The PDK used here is ASAP7 with modified .lib files: the timing, capacitance and power values were changed, while the .lef, .gds and wire RC files are unchanged. All results below are for the modified .lib, and differ from what the original PDK gives.

[src/rtl/led_anim_player.sv]
// ----------------------------------------------------------------------------
// led_anim_player
//
// Plays a stored LED animation. Each frame's 7-bit index goes to an external
// combinational pattern ROM. The pattern that comes back is registered onto
// the active-low LED outputs. An internal prescaler sets the frame rate.
// Playback is controlled by start, stop, pause and an optional loop mode.
//
// Ports
//   clk         system clock, rising edge
//   rst_n       asynchronous active-low reset
//   start       1-cycle pulse: (re)start playback from frame 0
//   stop        1-cycle pulse: abort playback and return to idle
//   pause       level: freezes frame index, prescaler and LEDs while busy
//   rom_idx     registered frame index presented to the pattern ROM
//   rom_data    ROM pattern for rom_idx (combinational)
//   led         registered active-low LED pattern (1 = segment off)
//   busy        high while playing or paused
//   frame_tick  1-cycle pulse following each prescaler wrap
//   done        1-cycle pulse when a non-looping play completes
//
// Build option
//   LED_ANIM_PINGPONG_EN  when defined, playback sweeps up to FRAME_LAST and
//                         then back down to 0. Neither endpoint frame is
//                         repeated. When undefined, playback counts up only.
//
// state    | meaning
// ---------+--------------------------------------------------------------
// ST_IDLE  | no playback, LEDs off, rom_idx holds its last value
// ST_RUN   | prescaler counting, LEDs track the ROM pattern
// ST_PAUSE | pause was high on the last edge; everything frozen
// ----------------------------------------------------------------------------
module led_anim_player #(
   parameter int TICK_DIV   = 5000000,
   parameter int CNT_W      = 23,
   parameter int FRAME_LAST = 127,
   parameter int LOOP       = 1
) (
   input  logic       clk,
   input  logic       rst_n,
   input  logic       start,
   input  logic       stop,
   input  logic       pause,
   output logic [6:0] rom_idx,
   input  logic [6:0] rom_data,
   output logic [6:0] led,
   output logic       busy,
   output logic       frame_tick,
   output logic       done
);

   typedef enum logic [1:0] {
      ST_IDLE  = 2'd0,
      ST_RUN   = 2'd1,
      ST_PAUSE = 2'd2
   } state_t;

   localparam logic [CNT_W-1:0] PRESC_LAST = CNT_W'(TICK_DIV - 1);
   localparam logic [6:0]       IDX_LAST   = 7'(FRAME_LAST);
   localparam logic [6:0]       LED_OFF    = 7'h7F;

   state_t           state_q, state_d;
   logic [CNT_W-1:0] presc_q, presc_d;
   logic [6:0]       idx_q, idx_d;
   logic [6:0]       led_q, led_d;
   logic             tick_q, tick_d;
   logic             done_q, done_d;
   logic             frame_wrap;
`ifdef LED_ANIM_PINGPONG_EN
   logic             dir_down_q, dir_down_d;
`endif

   always_comb frame_wrap = (presc_q == PRESC_LAST);

   always_comb begin
      state_d = state_q;
      presc_d = presc_q;
      idx_d   = idx_q;
      led_d   = led_q;
      tick_d  = 1'b0;
      done_d  = 1'b0;
`ifdef LED_ANIM_PINGPONG_EN
      dir_down_d = dir_down_q;
`endif

      case (state_q)
         ST_IDLE: begin
            // a start that coincides with stop is dropped (stop wins)
            if (start && !stop) begin
               state_d = ST_RUN;
               presc_d = '0;
               idx_d   = '0;
`ifdef LED_ANIM_PINGPONG_EN
               dir_down_d = 1'b0;
`endif
            end
         end

         ST_RUN, ST_PAUSE: begin
            if (stop) begin
               state_d = ST_IDLE;
               presc_d = '0;
               led_d   = LED_OFF;
            end else if (start) begin
               // restart goes to RUN even with pause high; the next edge
               // re-enters PAUSE if pause is still asserted
               state_d = ST_RUN;
               presc_d = '0;
               idx_d   = '0;
`ifdef LED_ANIM_PINGPONG_EN
               dir_down_d = 1'b0;
`endif
            end else if (pause) begin
               // freeze on the first edge pause is seen, so pause time
               // never counts towards the frame dwell
               state_d = ST_PAUSE;
            end else begin
               state_d = ST_RUN;
               led_d   = rom_data;
               if (!frame_wrap) begin
                  presc_d = presc_q + CNT_W'(1);
               end else begin
                  presc_d = '0;
                  tick_d  = 1'b1;
`ifdef LED_ANIM_PINGPONG_EN
                  if (!dir_down_q) begin
                     if (idx_q < IDX_LAST) begin
                        idx_d = idx_q + 7'd1;
                     end else begin
                        dir_down_d = 1'b1;
                        idx_d      = (IDX_LAST != 7'd0) ? IDX_LAST - 7'd1 : 7'd0;
                     end
                  end else if (idx_q != 7'd0) begin
                     idx_d = idx_q - 7'd1;
                  end else if (LOOP != 0) begin
                     dir_down_d = 1'b0;
                     idx_d      = (IDX_LAST != 7'd0) ? 7'd1 : 7'd0;
                  end else begin
                     // one full up-down sweep finished; index stays at 0
                     done_d     = 1'b1;
                     state_d    = ST_IDLE;
                     led_d      = LED_OFF;
                     dir_down_d = 1'b0;
                  end
`else
                  if (idx_q < IDX_LAST) begin
                     idx_d = idx_q + 7'd1;
                  end else if (LOOP != 0) begin
                     idx_d = '0;
                  end else begin
                     // one-shot complete; index is left on the last frame
                     done_d  = 1'b1;
                     state_d = ST_IDLE;
                     led_d   = LED_OFF;
                  end
`endif
               end
            end
         end

         default: begin
            state_d = ST_IDLE;
            presc_d = '0;
            idx_d   = '0;
            led_d   = LED_OFF;
         end
      endcase
   end

   always_ff @(posedge clk or negedge rst_n) begin
      if (!rst_n) begin
         state_q <= ST_IDLE;
         presc_q <= '0;
         idx_q   <= '0;
         led_q   <= LED_OFF;
         tick_q  <= 1'b0;
         done_q  <= 1'b0;
      end else begin
         state_q <= state_d;
         presc_q <= presc_d;
         idx_q   <= idx_d;
         led_q   <= led_d;
         tick_q  <= tick_d;
         done_q  <= done_d;
      end
   end

`ifdef LED_ANIM_PINGPONG_EN
   always_ff @(posedge clk or negedge rst_n) begin
      if (!rst_n) begin
         dir_down_q <= 1'b0;
      end else begin
         dir_down_q <= dir_down_d;
      end
   end
`endif

   assign rom_idx    = idx_q;
   assign led        = led_q;
   assign busy       = (state_q != ST_IDLE);
   assign frame_tick = tick_q;
   assign done       = done_q;

endmodule

[config.mk]
export PLATFORM = asap7
export DESIGN_NAME = led_anim_player
export DESIGN_NICKNAME = d
export VERILOG_FILES = /design/src/rtl/led_anim_player.sv
export SDC_FILE = /design/constraint.sdc
export NUM_CORES = 1
export LEC_CHECK = 0
export BUFFER_PORTS_ARGS = -buffer_cell BUFx2_ASAP7_75t_R
export CORE_UTILIZATION = 60
export CORNER = TC
export CTS_BUF_LIST = BUFx8_ASAP7_75t_R
export CTS_CLUSTER_DIAMETER = 40
export DETAILED_ROUTE_END_ITERATION = 16
export GPL_ROUTABILITY_DRIVEN = 1
export HOLD_SLACK_MARGIN = 2.0
export PLACE_DENSITY = 0.83
export SETUP_SLACK_MARGIN = 40.0
export SYNTH_ARGS = -nofsm -noshare
export SYNTH_HDL_FRONTEND = slang
export SYNTH_SLANG_ARGS = --single-unit
export TC_NLDM_LIB_FILES = /design/modified/asap7sc7p5t_AO_RVT_TT_nldm_211120.lib /design/modified/asap7sc7p5t_INVBUF_RVT_TT_nldm_220122.lib /design/modified/asap7sc7p5t_OA_RVT_TT_nldm_211120.lib /design/modified/asap7sc7p5t_SIMPLE_RVT_TT_nldm_211120.lib /design/modified/asap7sc7p5t_SEQ_RVT_TT_nldm_220123.lib
[constraint.sdc]
# times in ps, capacitances in fF
create_clock -name clk -period 880 [get_ports clk]
set_input_delay 88 -clock clk [delete_from_list [all_inputs] [get_ports clk]]
set_output_delay 88 -clock clk [all_outputs]
set_load 1 [all_outputs]
[asap7_excerpts/config.mk]
# Excerpt of asap7/config.mk
# A value set with ?= is a default, which the design's own settings replace.
export DONT_USE_CELLS          = *x1p*_ASAP7* *xp*_ASAP7*
export DONT_USE_CELLS          += SDF* ICG*
export MIN_ROUTING_LAYER       ?= M2
export MIN_CLK_ROUTING_LAYER   ?= M4
export MAX_ROUTING_LAYER       ?= M7
[asap7_excerpts/tech.lef]
# Excerpt of asap7/lef/asap7_tech_1x_201209.lef
LAYER M2
  TYPE ROUTING ;
  DIRECTION HORIZONTAL ;
  WIDTH 0.018 ;
  PITCH 0.045 0.036 ;
END M2
LAYER M3
  TYPE ROUTING ;
  DIRECTION VERTICAL ;
  PITCH 0.036 ;
  WIDTH 0.018 ;
END M3
LAYER M4
  TYPE ROUTING ;
  DIRECTION HORIZONTAL ;
  PITCH 0.048 ;
  WIDTH 0.024 ;
END M4
LAYER M5
  TYPE ROUTING ;
  DIRECTION VERTICAL ;
  PITCH 0.048 ;
  WIDTH 0.024 ;
END M5
LAYER M6
  TYPE ROUTING ;
  DIRECTION HORIZONTAL ;
  PITCH 0.064 ;
  WIDTH 0.032 ;
END M6
LAYER M7
  TYPE ROUTING ;
  DIRECTION VERTICAL ;
  PITCH 0.064 ;
  WIDTH 0.032 ;
  TYPE ROUTING ;
  DIRECTION VERTICAL ;
END M7
# Excerpt of asap7/lef/asap7sc7p5t_28_R_1x_220121a.lef
SITE asap7sc7p5t
  CLASS CORE ;
  SIZE 0.054 BY 0.270 ;
END asap7sc7p5t
[asap7_excerpts/setRC.tcl]
# Excerpt of asap7/setRC.tcl
# Resistance in kohm and capacitance in fF, per um of wire. Final timing uses extracted values instead.
set_layer_rc -layer M2 -resistance 4.62311E-02 -capacitance 1.84542E-01
set_layer_rc -layer M3 -resistance 3.63251E-02 -capacitance 1.53955E-01
set_layer_rc -layer M4 -resistance 2.03083E-02 -capacitance 1.89434E-01
set_layer_rc -layer M5 -resistance 1.93005E-02 -capacitance 1.71593E-01
set_layer_rc -layer M6 -resistance 1.18619E-02 -capacitance 1.76146E-01
set_layer_rc -layer M7 -resistance 1.25311E-02 -capacitance 1.47030E-01
set_wire_rc -signal -resistance 3.23151E-02 -capacitance 1.73323E-01
set_wire_rc -clock -resistance 5.13971E-02 -capacitance 1.44549E-01
[asap7_excerpts/modified/cells.lib]
/* Modified .lib (not the original ASAP7 values) */
/* Excerpt of the modified library that the flow read. Cells: for some kinds of gate, the type with
   the most instances after synthesis. It also covers part of the worst setup path after layout.
   Some of that path's arcs have their delay table, with only the index points near the path's slews
   and loads. Of an arc's conditions, only those that set its delay on the path are kept. The other
   tables are samples, cut to their first index points. Units and nominal conditions, the same in
   each file, are given once. Other cells, attributes and tables are omitted. */
/* /design/modified/asap7sc7p5t_AO_RVT_TT_nldm_211120.lib (modified) */
library (asap7sc7p5t_AO_RVT_TT_nldm_211120) {
  delay_model : table_lookup;
  capacitive_load_unit (1,ff);
  leakage_power_unit : "1pW";
  time_unit : "1ps";
  voltage_unit : "1V";
  nom_voltage : 0.7;
  lu_table_template (delay_template_7x7_x1) {
    variable_1 : input_net_transition;
    variable_2 : total_output_net_capacitance;
  }
  cell (AO21x1_ASAP7_75t_R) {
    area : 0.08748;
    pin (Y) {
      direction : output;
      function : "(A1 * A2) + (B)";
      timing () {
        related_pin : "B";
        timing_sense : positive_unate;
        timing_type : combinational;
        when : "(!A1 * A2)";
        cell_fall (delay_template_7x7_x1) {
          index_1 ("40, 80");
          index_2 ("5.76, 11.52, 23.04, 46.08");
          values ( \
            "57.5435, 80.5041, 126.061, 217.089", \
            "65.6785, 88.848, 134.448, 225.449" \
          );
        }
      }
    }
    pin (A1) {
      direction : input;
      capacitance : 0.428139;
    }
    pin (A2) {
      direction : input;
      capacitance : 0.438915;
    }
    pin (B) {
      direction : input;
      capacitance : 0.439467;
    }
  }
  cell (AO32x1_ASAP7_75t_R) {
    area : 0.11664;
    pin (Y) {
      direction : output;
      function : "(A1 * A2 * A3) + (B1 * B2)";
      timing () {
        related_pin : "B2";
        timing_sense : positive_unate;
        timing_type : combinational;
        when : "(A1 * A2 * !A3 * B1)";
        cell_fall (delay_template_7x7_x1) {
          index_1 ("10, 20");
          index_2 ("1.44, 2.88, 5.76");
          values ( \
            "40.9376, 47.9462, 60.2825", \
            "44.7423, 51.7528, 64.0942" \
          );
        }
      }
    }
    pin (A1) {
      direction : input;
      capacitance : 0.386847;
    }
    pin (A2) {
      direction : input;
      capacitance : 0.320991;
    }
    pin (A3) {
      direction : input;
      capacitance : 0.358302;
    }
    pin (B1) {
      direction : input;
      capacitance : 0.341149;
    }
    pin (B2) {
      direction : input;
      capacitance : 0.308872;
    }
  }
  cell (AOI21x1_ASAP7_75t_R) {
    area : 0.11664;
    leakage_power () {
      value : 153.62;
    }
    pin (Y) {
      direction : output;
      function : "(!A1 * !B) + (!A2 * !B)";
    }
    pin (A1) {
      direction : input;
      capacitance : 0.85664;
    }
    pin (A2) {
      direction : input;
      capacitance : 0.741733;
    }
    pin (B) {
      direction : input;
      capacitance : 0.873465;
    }
  }
}
/* /design/modified/asap7sc7p5t_INVBUF_RVT_TT_nldm_220122.lib (modified) */
library (asap7sc7p5t_INVBUF_RVT_TT_nldm_211120) {
  lu_table_template (delay_template_7x7_x1) {
    variable_1 : input_net_transition;
    variable_2 : total_output_net_capacitance;
  }
  power_lut_template (power_template_7x7_x1) {
    variable_1 : input_transition_time;
    variable_2 : total_output_net_capacitance;
  }
  cell (BUFx2_ASAP7_75t_R) {
    area : 0.0729;
    leakage_power () {
      value : 268.759;
    }
    pin (Y) {
      direction : output;
      function : "A";
      timing () {
        related_pin : "A";
        timing_sense : positive_unate;
        timing_type : combinational;
        cell_rise (delay_template_7x7_x1) {
          index_1 ("5, 10");
          index_2 ("1.44, 2.88");
          values ( \
            "17.9961, 21.5194", \
            "19.8851, 23.3345" \
          );
        }
      }
    }
    pin (A) {
      direction : input;
      capacitance : 0.55565;
    }
  }
  cell (INVx1_ASAP7_75t_R) {
    area : 0.04374;
    leakage_power () {
      value : 68.0412;
    }
    pin (Y) {
      direction : output;
      function : "!A";
      timing () {
        related_pin : "A";
        timing_sense : negative_unate;
        timing_type : combinational;
        cell_rise (delay_template_7x7_x1) {
          index_1 ("5, 10, 20");
          index_2 ("0.72, 1.44");
          values ( \
            "4.835, 6.88887", \
            "6.08955, 8.13113", \
            "8.11524, 10.688" \
          );
        }
      }
      internal_power () {
        related_pin : "A";
        rise_power (power_template_7x7_x1) {
          index_1 ("5, 10");
          index_2 ("0.72, 1.44, 2.88");
          values ( \
            "0.0778086, 0.0798445, 0.0812198", \
            "0.0743917, 0.0763123, 0.0769005" \
          );
        }
      }
    }
    pin (A) {
      direction : input;
      capacitance : 0.495942;
    }
  }
}
/* /design/modified/asap7sc7p5t_OA_RVT_TT_nldm_211120.lib (modified) */
library (asap7sc7p5t_OA_RVT_TT_nldm_211120) {
  lu_table_template (delay_template_7x7_x1) {
    variable_1 : input_net_transition;
    variable_2 : total_output_net_capacitance;
  }
  cell (OA211x2_ASAP7_75t_R) {
    area : 0.11664;
    pin (Y) {
      direction : output;
      function : "(A1 * B * C) + (A2 * B * C)";
      timing () {
        related_pin : "C";
        timing_sense : positive_unate;
        timing_type : combinational;
        when : "(A1 * A2 * B)";
        cell_fall (delay_template_7x7_x1) {
          index_1 ("80, 160");
          index_2 ("1.44, 2.88, 5.76");
          values ( \
            "64.0913, 68.2256, 74.6866", \
            "86.499, 91.0953, 98.195" \
          );
        }
      }
    }
    pin (A1) {
      direction : input;
      capacitance : 0.492973;
    }
    pin (A2) {
      direction : input;
      capacitance : 0.522077;
    }
    pin (B) {
      direction : input;
      capacitance : 0.39775;
    }
    pin (C) {
      direction : input;
      capacitance : 0.408499;
    }
  }
  cell (OAI21x1_ASAP7_75t_R) {
    area : 0.11664;
    leakage_power () {
      value : 247.95;
    }
    pin (Y) {
      direction : output;
      function : "(!A1 * !A2) + (!B)";
    }
    pin (A1) {
      direction : input;
      capacitance : 1.12352;
    }
    pin (A2) {
      direction : input;
      capacitance : 0.962022;
    }
    pin (B) {
      direction : input;
      capacitance : 1.2632;
    }
  }
}
/* /design/modified/asap7sc7p5t_SIMPLE_RVT_TT_nldm_211120.lib (modified) */
library (asap7sc7p5t_SIMPLE_RVT_TT_nldm_211120) {
  lu_table_template (delay_template_7x7_x1) {
    variable_1 : input_net_transition;
    variable_2 : total_output_net_capacitance;
  }
  power_lut_template (power_template_7x7_x1) {
    variable_1 : input_transition_time;
    variable_2 : total_output_net_capacitance;
  }
  cell (AND3x1_ASAP7_75t_R) {
    area : 0.08748;
    leakage_power () {
      value : 231.748;
    }
    pin (Y) {
      direction : output;
      function : "(A * B * C)";
      timing () {
        related_pin : "A";
        timing_sense : positive_unate;
        timing_type : combinational;
        cell_rise (delay_template_7x7_x1) {
          index_1 ("5, 10");
          index_2 ("0.72, 1.44");
          values ( \
            "19.0558, 22.3465", \
            "20.1831, 23.515" \
          );
        }
      }
    }
    pin (A) {
      direction : input;
      capacitance : 0.507189;
    }
    pin (B) {
      direction : input;
      capacitance : 0.475593;
    }
    pin (C) {
      direction : input;
      capacitance : 0.474969;
    }
  }
  cell (MAJx2_ASAP7_75t_R) {
    area : 0.13122;
    leakage_power () {
      value : 304.794;
    }
    pin (Y) {
      direction : output;
      function : "(A * B) + (A * C) + (B * C)";
      timing () {
        related_pin : "B";
        timing_sense : positive_unate;
        timing_type : combinational;
        when : "(A * !C)";
        cell_fall (delay_template_7x7_x1) {
          index_1 ("40, 80");
          index_2 ("1.44, 2.88");
          values ( \
            "44.7108, 48.7231", \
            "55.9273, 60.157" \
          );
        }
      }
    }
    pin (A) {
      direction : input;
      capacitance : 0.537856;
    }
    pin (B) {
      direction : input;
      capacitance : 1.01494;
    }
    pin (C) {
      direction : input;
      capacitance : 0.863109;
    }
  }
  cell (NAND2x1_ASAP7_75t_R) {
    area : 0.08748;
    leakage_power () {
      value : 164.224;
    }
    pin (Y) {
      direction : output;
      function : "(!A) + (!B)";
      timing () {
        related_pin : "A";
        timing_sense : negative_unate;
        timing_type : combinational;
        cell_rise (delay_template_7x7_x1) {
          index_1 ("5, 10, 20");
          index_2 ("0.72, 1.44");
          values ( \
            "13.3865, 17.2103", \
            "15.5993, 19.5487", \
            "20.3184, 24.1933" \
          );
        }
      }
    }
    pin (A) {
      direction : input;
      capacitance : 0.881263;
    }
    pin (B) {
      direction : input;
      capacitance : 0.881395;
    }
  }
  cell (NOR3x1_ASAP7_75t_R) {
    area : 0.16038;
    leakage_power () {
      value : 168.635;
    }
    pin (Y) {
      direction : output;
      function : "(!A * !B * !C)";
      timing () {
        related_pin : "A";
        timing_sense : negative_unate;
        timing_type : combinational;
        cell_rise (delay_template_7x7_x1) {
          index_1 ("5, 10");
          index_2 ("0.72, 1.44");
          values ( \
            "7.69721, 10.2069", \
            "8.82848, 11.4078" \
          );
        }
      }
    }
    pin (A) {
      direction : input;
      capacitance : 0.973722;
    }
    pin (B) {
      direction : input;
      capacitance : 0.945875;
    }
    pin (C) {
      direction : input;
      capacitance : 0.914048;
    }
  }
  cell (OR3x1_ASAP7_75t_R) {
    area : 0.08748;
    leakage_power () {
      value : 200.537;
    }
    pin (Y) {
      direction : output;
      function : "(A) + (B) + (C)";
      timing () {
        related_pin : "A";
        timing_sense : positive_unate;
        timing_type : combinational;
        cell_rise (delay_template_7x7_x1) {
          index_1 ("5, 10");
          index_2 ("0.72, 1.44, 2.88");
          values ( \
            "9.57938, 11.7828, 15.9701", \
            "10.7859, 12.9851, 17.1791" \
          );
        }
      }
      internal_power () {
        related_pin : "C";
        rise_power (power_template_7x7_x1) {
          index_1 ("5, 10, 20");
          index_2 ("0.72, 1.44, 2.88");
          values ( \
            "0.0714828, 0.0744736, 0.077054", \
            "0.0688472, 0.0717824, 0.074831", \
            "0.066104, 0.0683991, 0.0709073" \
          );
        }
      }
    }
    pin (A) {
      direction : input;
      capacitance : 0.532358;
    }
    pin (B) {
      direction : input;
      capacitance : 0.497756;
    }
    pin (C) {
      direction : input;
      capacitance : 0.498013;
    }
  }
  cell (TIEHIx1_ASAP7_75t_R) {
    area : 0.04374;
    leakage_power () {
      value : 1.19249;
    }
    pin (H) {
      direction : output;
      function : "1";
    }
  }
  cell (XNOR2x2_ASAP7_75t_R) {
    area : 0.16038;
    leakage_power () {
      value : 392.651;
    }
    pin (Y) {
      direction : output;
      function : "(A * B) + (!A * !B)";
      timing () {
        related_pin : "A";
        timing_sense : positive_unate;
        timing_type : combinational;
        when : "B";
        cell_rise (delay_template_7x7_x1) {
          index_1 ("5, 10, 20");
          index_2 ("1.44, 2.88, 5.76");
          values ( \
            "22.3441, 26.115, 32.5908", \
            "23.5222, 27.2926, 33.7697", \
            "25.8161, 29.574, 36.027" \
          );
        }
      }
    }
    pin (A) {
      direction : input;
      capacitance : 0.894843;
    }
    pin (B) {
      direction : input;
      capacitance : 0.86512;
    }
  }
}
/* /design/modified/asap7sc7p5t_SEQ_RVT_TT_nldm_220123.lib (modified) */
library (asap7sc7p5t_SEQ_RVT_TT_nldm_220123) {
  lu_table_template (delay_template_7x7) {
    variable_1 : input_net_transition;
    variable_2 : total_output_net_capacitance;
  }
  power_lut_template (passive_power_template_7x1) {
    variable_1 : input_transition_time;
  }
  cell (DFFASRHQNx1_ASAP7_75t_R) {
    area : 0.37908;
    leakage_power () {
      value : 334.724;
    }
    pin (QN) {
      direction : output;
      function : "IQN";
      timing () {
        related_pin : "CLK";
        timing_sense : non_unate;
        timing_type : rising_edge;
        cell_fall (delay_template_7x7) {
          index_1 ("5, 10, 20");
          index_2 ("5.76, 11.52, 23.04");
          values ( \
            "99.1937, 125.78, 173.476", \
            "101.321, 127.913, 175.603", \
            "105.457, 132.052, 179.744" \
          );
        }
      }
    }
    pin (CLK) {
      direction : input;
      capacitance : 0.476786;
      internal_power () {
        when : "(!D * !RESETN * !SETN * !QN)";
        rise_power (passive_power_template_7x1) {
          index_1 ("5, 10, 20");
          values ( \
            "0.224292, 0.221851, 0.217752" \
          );
        }
      }
    }
    pin (D) {
      direction : input;
      capacitance : 0.578529;
    }
    pin (RESETN) {
      direction : input;
      capacitance : 0.761984;
    }
    pin (SETN) {
      direction : input;
      capacitance : 1.11183;
    }
    ff (IQN,IQNN) {
      clear : "!SETN";
      clocked_on : "CLK";
      next_state : "!D";
      preset : "!RESETN";
    }
  }
}
(results with the modified .lib)
## The excerpt's cells in the synthesized netlist

Cells by type:

| cell type | count | area (um^2) |
|---|---|---|
| DFFASRHQNx1 | 40 | 15.163 |
| INVx1 | 31 | 1.356 |
| OR3x1 | 20 | 1.750 |
| AND3x1 | 15 | 1.312 |
| OAI21x1 | 11 | 1.283 |
| NAND2x1 | 10 | 0.875 |
| AOI21x1 | 7 | 0.816 |
| XNOR2x2 | 6 | 0.962 |
| BUFx2 | 5 | 0.364 |
| OA211x2 | 4 | 0.467 |
| AO21x1 | 4 | 0.350 |
| NOR3x1 | 3 | 0.481 |
| MAJx2 | 2 | 0.262 |
| AO32x1 | 2 | 0.233 |
| TIEHIx1 | 1 | 0.044 |
| other types (20) | 58 | 6.269 |
| total | 219 | 31.989 |

## Slew, load and delay along the final worst setup path

With extracted wires. A load is pins plus wire; the timer also models wire resistance, so a delay can differ from the table's value at that load.

- Kind: register to register
- Launch clock arrival: 49.8 ps

Arcs:

| cell type | timing arc | edge in and out | input wire delay (ps) | slew at the input (ps) | output load (fF) | arc delay (ps) |
|---|---|---|---|---|---|---|
| DFFASRHQNx1 | CLK to QN | rise to fall | 0.0 | 15.7 | 6.52 | 106.7 |
| MAJx2 | B to Y | fall to fall | 1.0 | 78.0 | 0.84 | 53.6 |
| AO32x1 | B2 to Y | fall to fall | 0.1 | 13.7 | 3.77 | 53.0 |
| AO21x1 | B to Y | fall to fall | 0.2 | 40.8 | 14.81 | 91.7 |
| OA211x2 | C to Y | fall to fall | 3.7 | 135.7 | 0.70 | 77.4 |

- Arrival time: 437.2 ps
- Required time: 923.0 ps
- Path slack: 485.8 ps

(results with the modified .lib)
==> summary.txt <==
status -> completed
Initial DRC Count -> 31
M4 Usage GRT -> 1.875%
largest area contributor in the netlist -> DFFASRHQNx1
TritonCTS clock tree -> done
Slew Limit Fails -> 0
CP Buf/Inv Count -> 0
M2 Track Usage GR -> 17.11%
clk_skew -> 3.003 ps
total number of yosys warnings -> 1
HP Class -> in -> async
Die H -> 9.301 um
Worst path max stage delay -> 107 ps
FILL cells -> 275
leakage -> 44.55 nW
startpoint types -> flip-flop
setup TNS -> 0 ps
Worst Path Arrival -> 437 ps
# rows -> 26
Post-synth top cells -> 40 x DFFASRHQNx1, 31 x INVx1, 20 x OR3x1, 15 x AND3x1, 14 x AND2x2
post-CTS setup buffers -> 0
share of layout cells above drive strength 1 -> 27.92%
later-pin clock latency in the skew report -> 51 ps
drt pass-1 iters -> 3
Slew @ Worst Pin -> 192.8 ps
Peak VDD IR -> 0.0009066 V
DRT antenna net count -> 0
clock-pin slew on the worst setup and hold paths -> 16 ps
Syn Inst Count -> 219
asr flop ratio synth -> 100.0%
Critical Path Fanout Max -> 23
Max Clk Rate -> 2537 MHz
Clock Tree Buf Depth -> 2
Clock Tree Root -> BUFx8
via/cell ratio -> 6.269
post-cts resize count -> 0
sequential-to-total area share from yosys stat -> 47.40%
H-Tree Depth -> 2
r2r setup slk -> 486 ps
Starting Density -> 62.97%
# DRC -> 0
Worst Setup Path Type -> reg -> reg
Final Hold Fails -> 0
Antenna diodes -> 0
Layout area overhead -> 16.91%
Worst Path Required -> 923 ps
CP max-delay cell -> DFFASRHQNx1
die area -> 86.51 sq um
largest net degree at the start of global routing -> 41
flops & latches, synth -> 40
Placeable Area -> 50.80 sq um
Vias -> 2,100
reg-to-reg endpoint -> presc_q[9]
Num CTS Buffers -> 5
Final nets -> 295
Final setup viols -> 0
top-area cell type share of the netlist area -> 47.40%
relative slew slack -> 39.76%
synthesized area -> 31.99 sq um
worst-path cell chain -> MAJx2 > AO32x1 > AO21x1 > OA211x2
Max-cap violations -> 0
CP startpoint -> state_q[0]
most common cell in the netlist -> DFFASRHQNx1
# port buffers -> 27
unrepaired setup endpoints after global routing -> false
number of global-route vias before repair -> 1,983
Clock Sinks -> 40
Routability Congestion -> 0.5350
WL/cell -> 1.490 um
average size of a mapped cell -> 0.1461 sq um
Cell Area, Placed -> 36.41 sq um
fin area -> 37.40 sq um
final worst-path cycle share -> 44.80%
FF-to-FF Start -> state_q[0]
Die Wd -> 9.301 um
total track usage -> 7.537%
PwrDens -> 2151 mW/mm^2
Most used DFF post-synth -> DFFASRHQNx1
Unique masters post-synth -> 35
Routed WL -> 499 um
GRT Residual Overflow -> 0
Post-DP HPWL -> 373.7 um
global-route wire length before repair -> 861 um
GR Util M3 -> 15.20%
Top Family by Delay on Critical Path -> compound AO/OA/AOI/OAI gates
Top-Level Pins -> 29
top cells by area, synth -> DFFASRHQNx1 47%, OR3x1 5.5%, INVx1 4.2%
Top Usage Layer GRT -> M2
Reg2Reg Depth -> 4
hold_buf cts -> 0
CP endpoint kind -> flip-flop
crit path time final -> 394.2 ps
## worst max path at each step
| stage | to | cells past startpoint |
|---|---|---|
| 2_1_floorplan | presc_q[11] | 8 |
| 5_1_grt | presc_q[21] | 4 |
| 6_report | presc_q[9] | 4 |
| 3_5_place_dp | presc_q[17] | 7 |
| 4_1_cts | presc_q[9] | 4 |
| 3_3_place_gp | presc_q[17] | 7 |
## metrics by stage
step           cells  hold WS (ps)  util [%]   power (W)  setup WS, ps
6_report         335         62.60     73.62  0.00008046         485.8
5_1_grt          335         63.47     73.62  0.00008367         474.7
4_1_cts          335         63.48     73.62  0.00008111         488.8
3_5_place_dp     328         69.79     71.67  0.00004523         472.6
3_3_place_gp     328         68.40     71.67  0.00004509         476.8
2_1_floorplan    258         55.20         -  0.00004172         562.6
## cells by family (layout without fill, tap and decap cells)
logic type	Yosys count	in the layout	share of synthesized area, %
xor+xnor	10	10	5.014
compound gates	35	35	13.17
flops	40	40	47.40
fa+ha+maj	2	2	0.8204
other cells	2	41	0.2735
buf+inv	41	66	6.837
simple gates	89	89	26.48
## area by class of cell
class	instances	area (sq um)	share of cell area, %
multi-input cells	136	14.55	38.91
clock buffers	5	0.8748	2.339
inverters	32	1.414	3.782
clock inverters	2	0.1166	0.3119
well taps	52	1.516	4.055
tie cells	41	1.793	4.795
flip-flops and latches	40	15.16	40.55
repair buffers	27	1.968	5.263
## report_power, final
part | internal [W] | total [W] | switching, W
Sequential | 0.0000303 | 0.0000325 | 0.00000220
Combinational | 0.00000473 | 0.0000120 | 0.00000725
Clock | 0.0000186 | 0.0000359 | 0.0000173
Total | 0.0000536 | 0.0000805 | 0.0000268
## worst reg2reg max path: cells and delay by family, from the launching register on
kind / cells / stage delay, ps
AO/OA/AOI/OAI: 3 / 226
adder cells (fa/ha/maj): 1 / 55
flip-flops: 1 / 107
## cells in the final DEF, fill, tap and decap left out, types with 2 or more instances in the layout
master | netlist | routed
AND2x4 | 2 | 2
OAI21x1 | 11 | 11
BUFx2 | 5 | 27
AO21x1 | 4 | 4
XOR2x2 | 4 | 4
OA211x2 | 4 | 4
AND3x2 | 2 | 2
XNOR2x2 | 6 | 6
NOR3x1 | 3 | 3
OR4x1 | 5 | 5
NOR2x1 | 3 | 3
AOI21x1 | 7 | 7
OR2x2 | 7 | 7
AO32x1 | 2 | 2
TIEHIx1 | 1 | 40
AND2x2 | 14 | 14
DFFASRHQNx1 | 40 | 40
OR5x1 | 5 | 5
AND3x1 | 15 | 15
BUFx8 | 0 | 5
AO22x1 | 2 | 2
INVx1 | 31 | 31
NAND2x1 | 10 | 10
MAJx2 | 2 | 2
INVx2 | 1 | 3
OR3x1 | 20 | 20
AND4x1 | 2 | 2
## flip-flops by register name (all words and copies together) (netlist names)
name and cells:
rom_idx 7, state_q 2, presc_q 23, frame_tick 1, led 7
## per-layer routing
metal | up-vias | wire length [um]
M5 | 0 | 17
M7 | - | 0
M4 | 16 | 47
M2 | 1127 | 188
M1 | 821 | -
M6 | 0 | 0
M3 | 136 | 245
No activity file was read; power rests on OpenSTA's default activity.
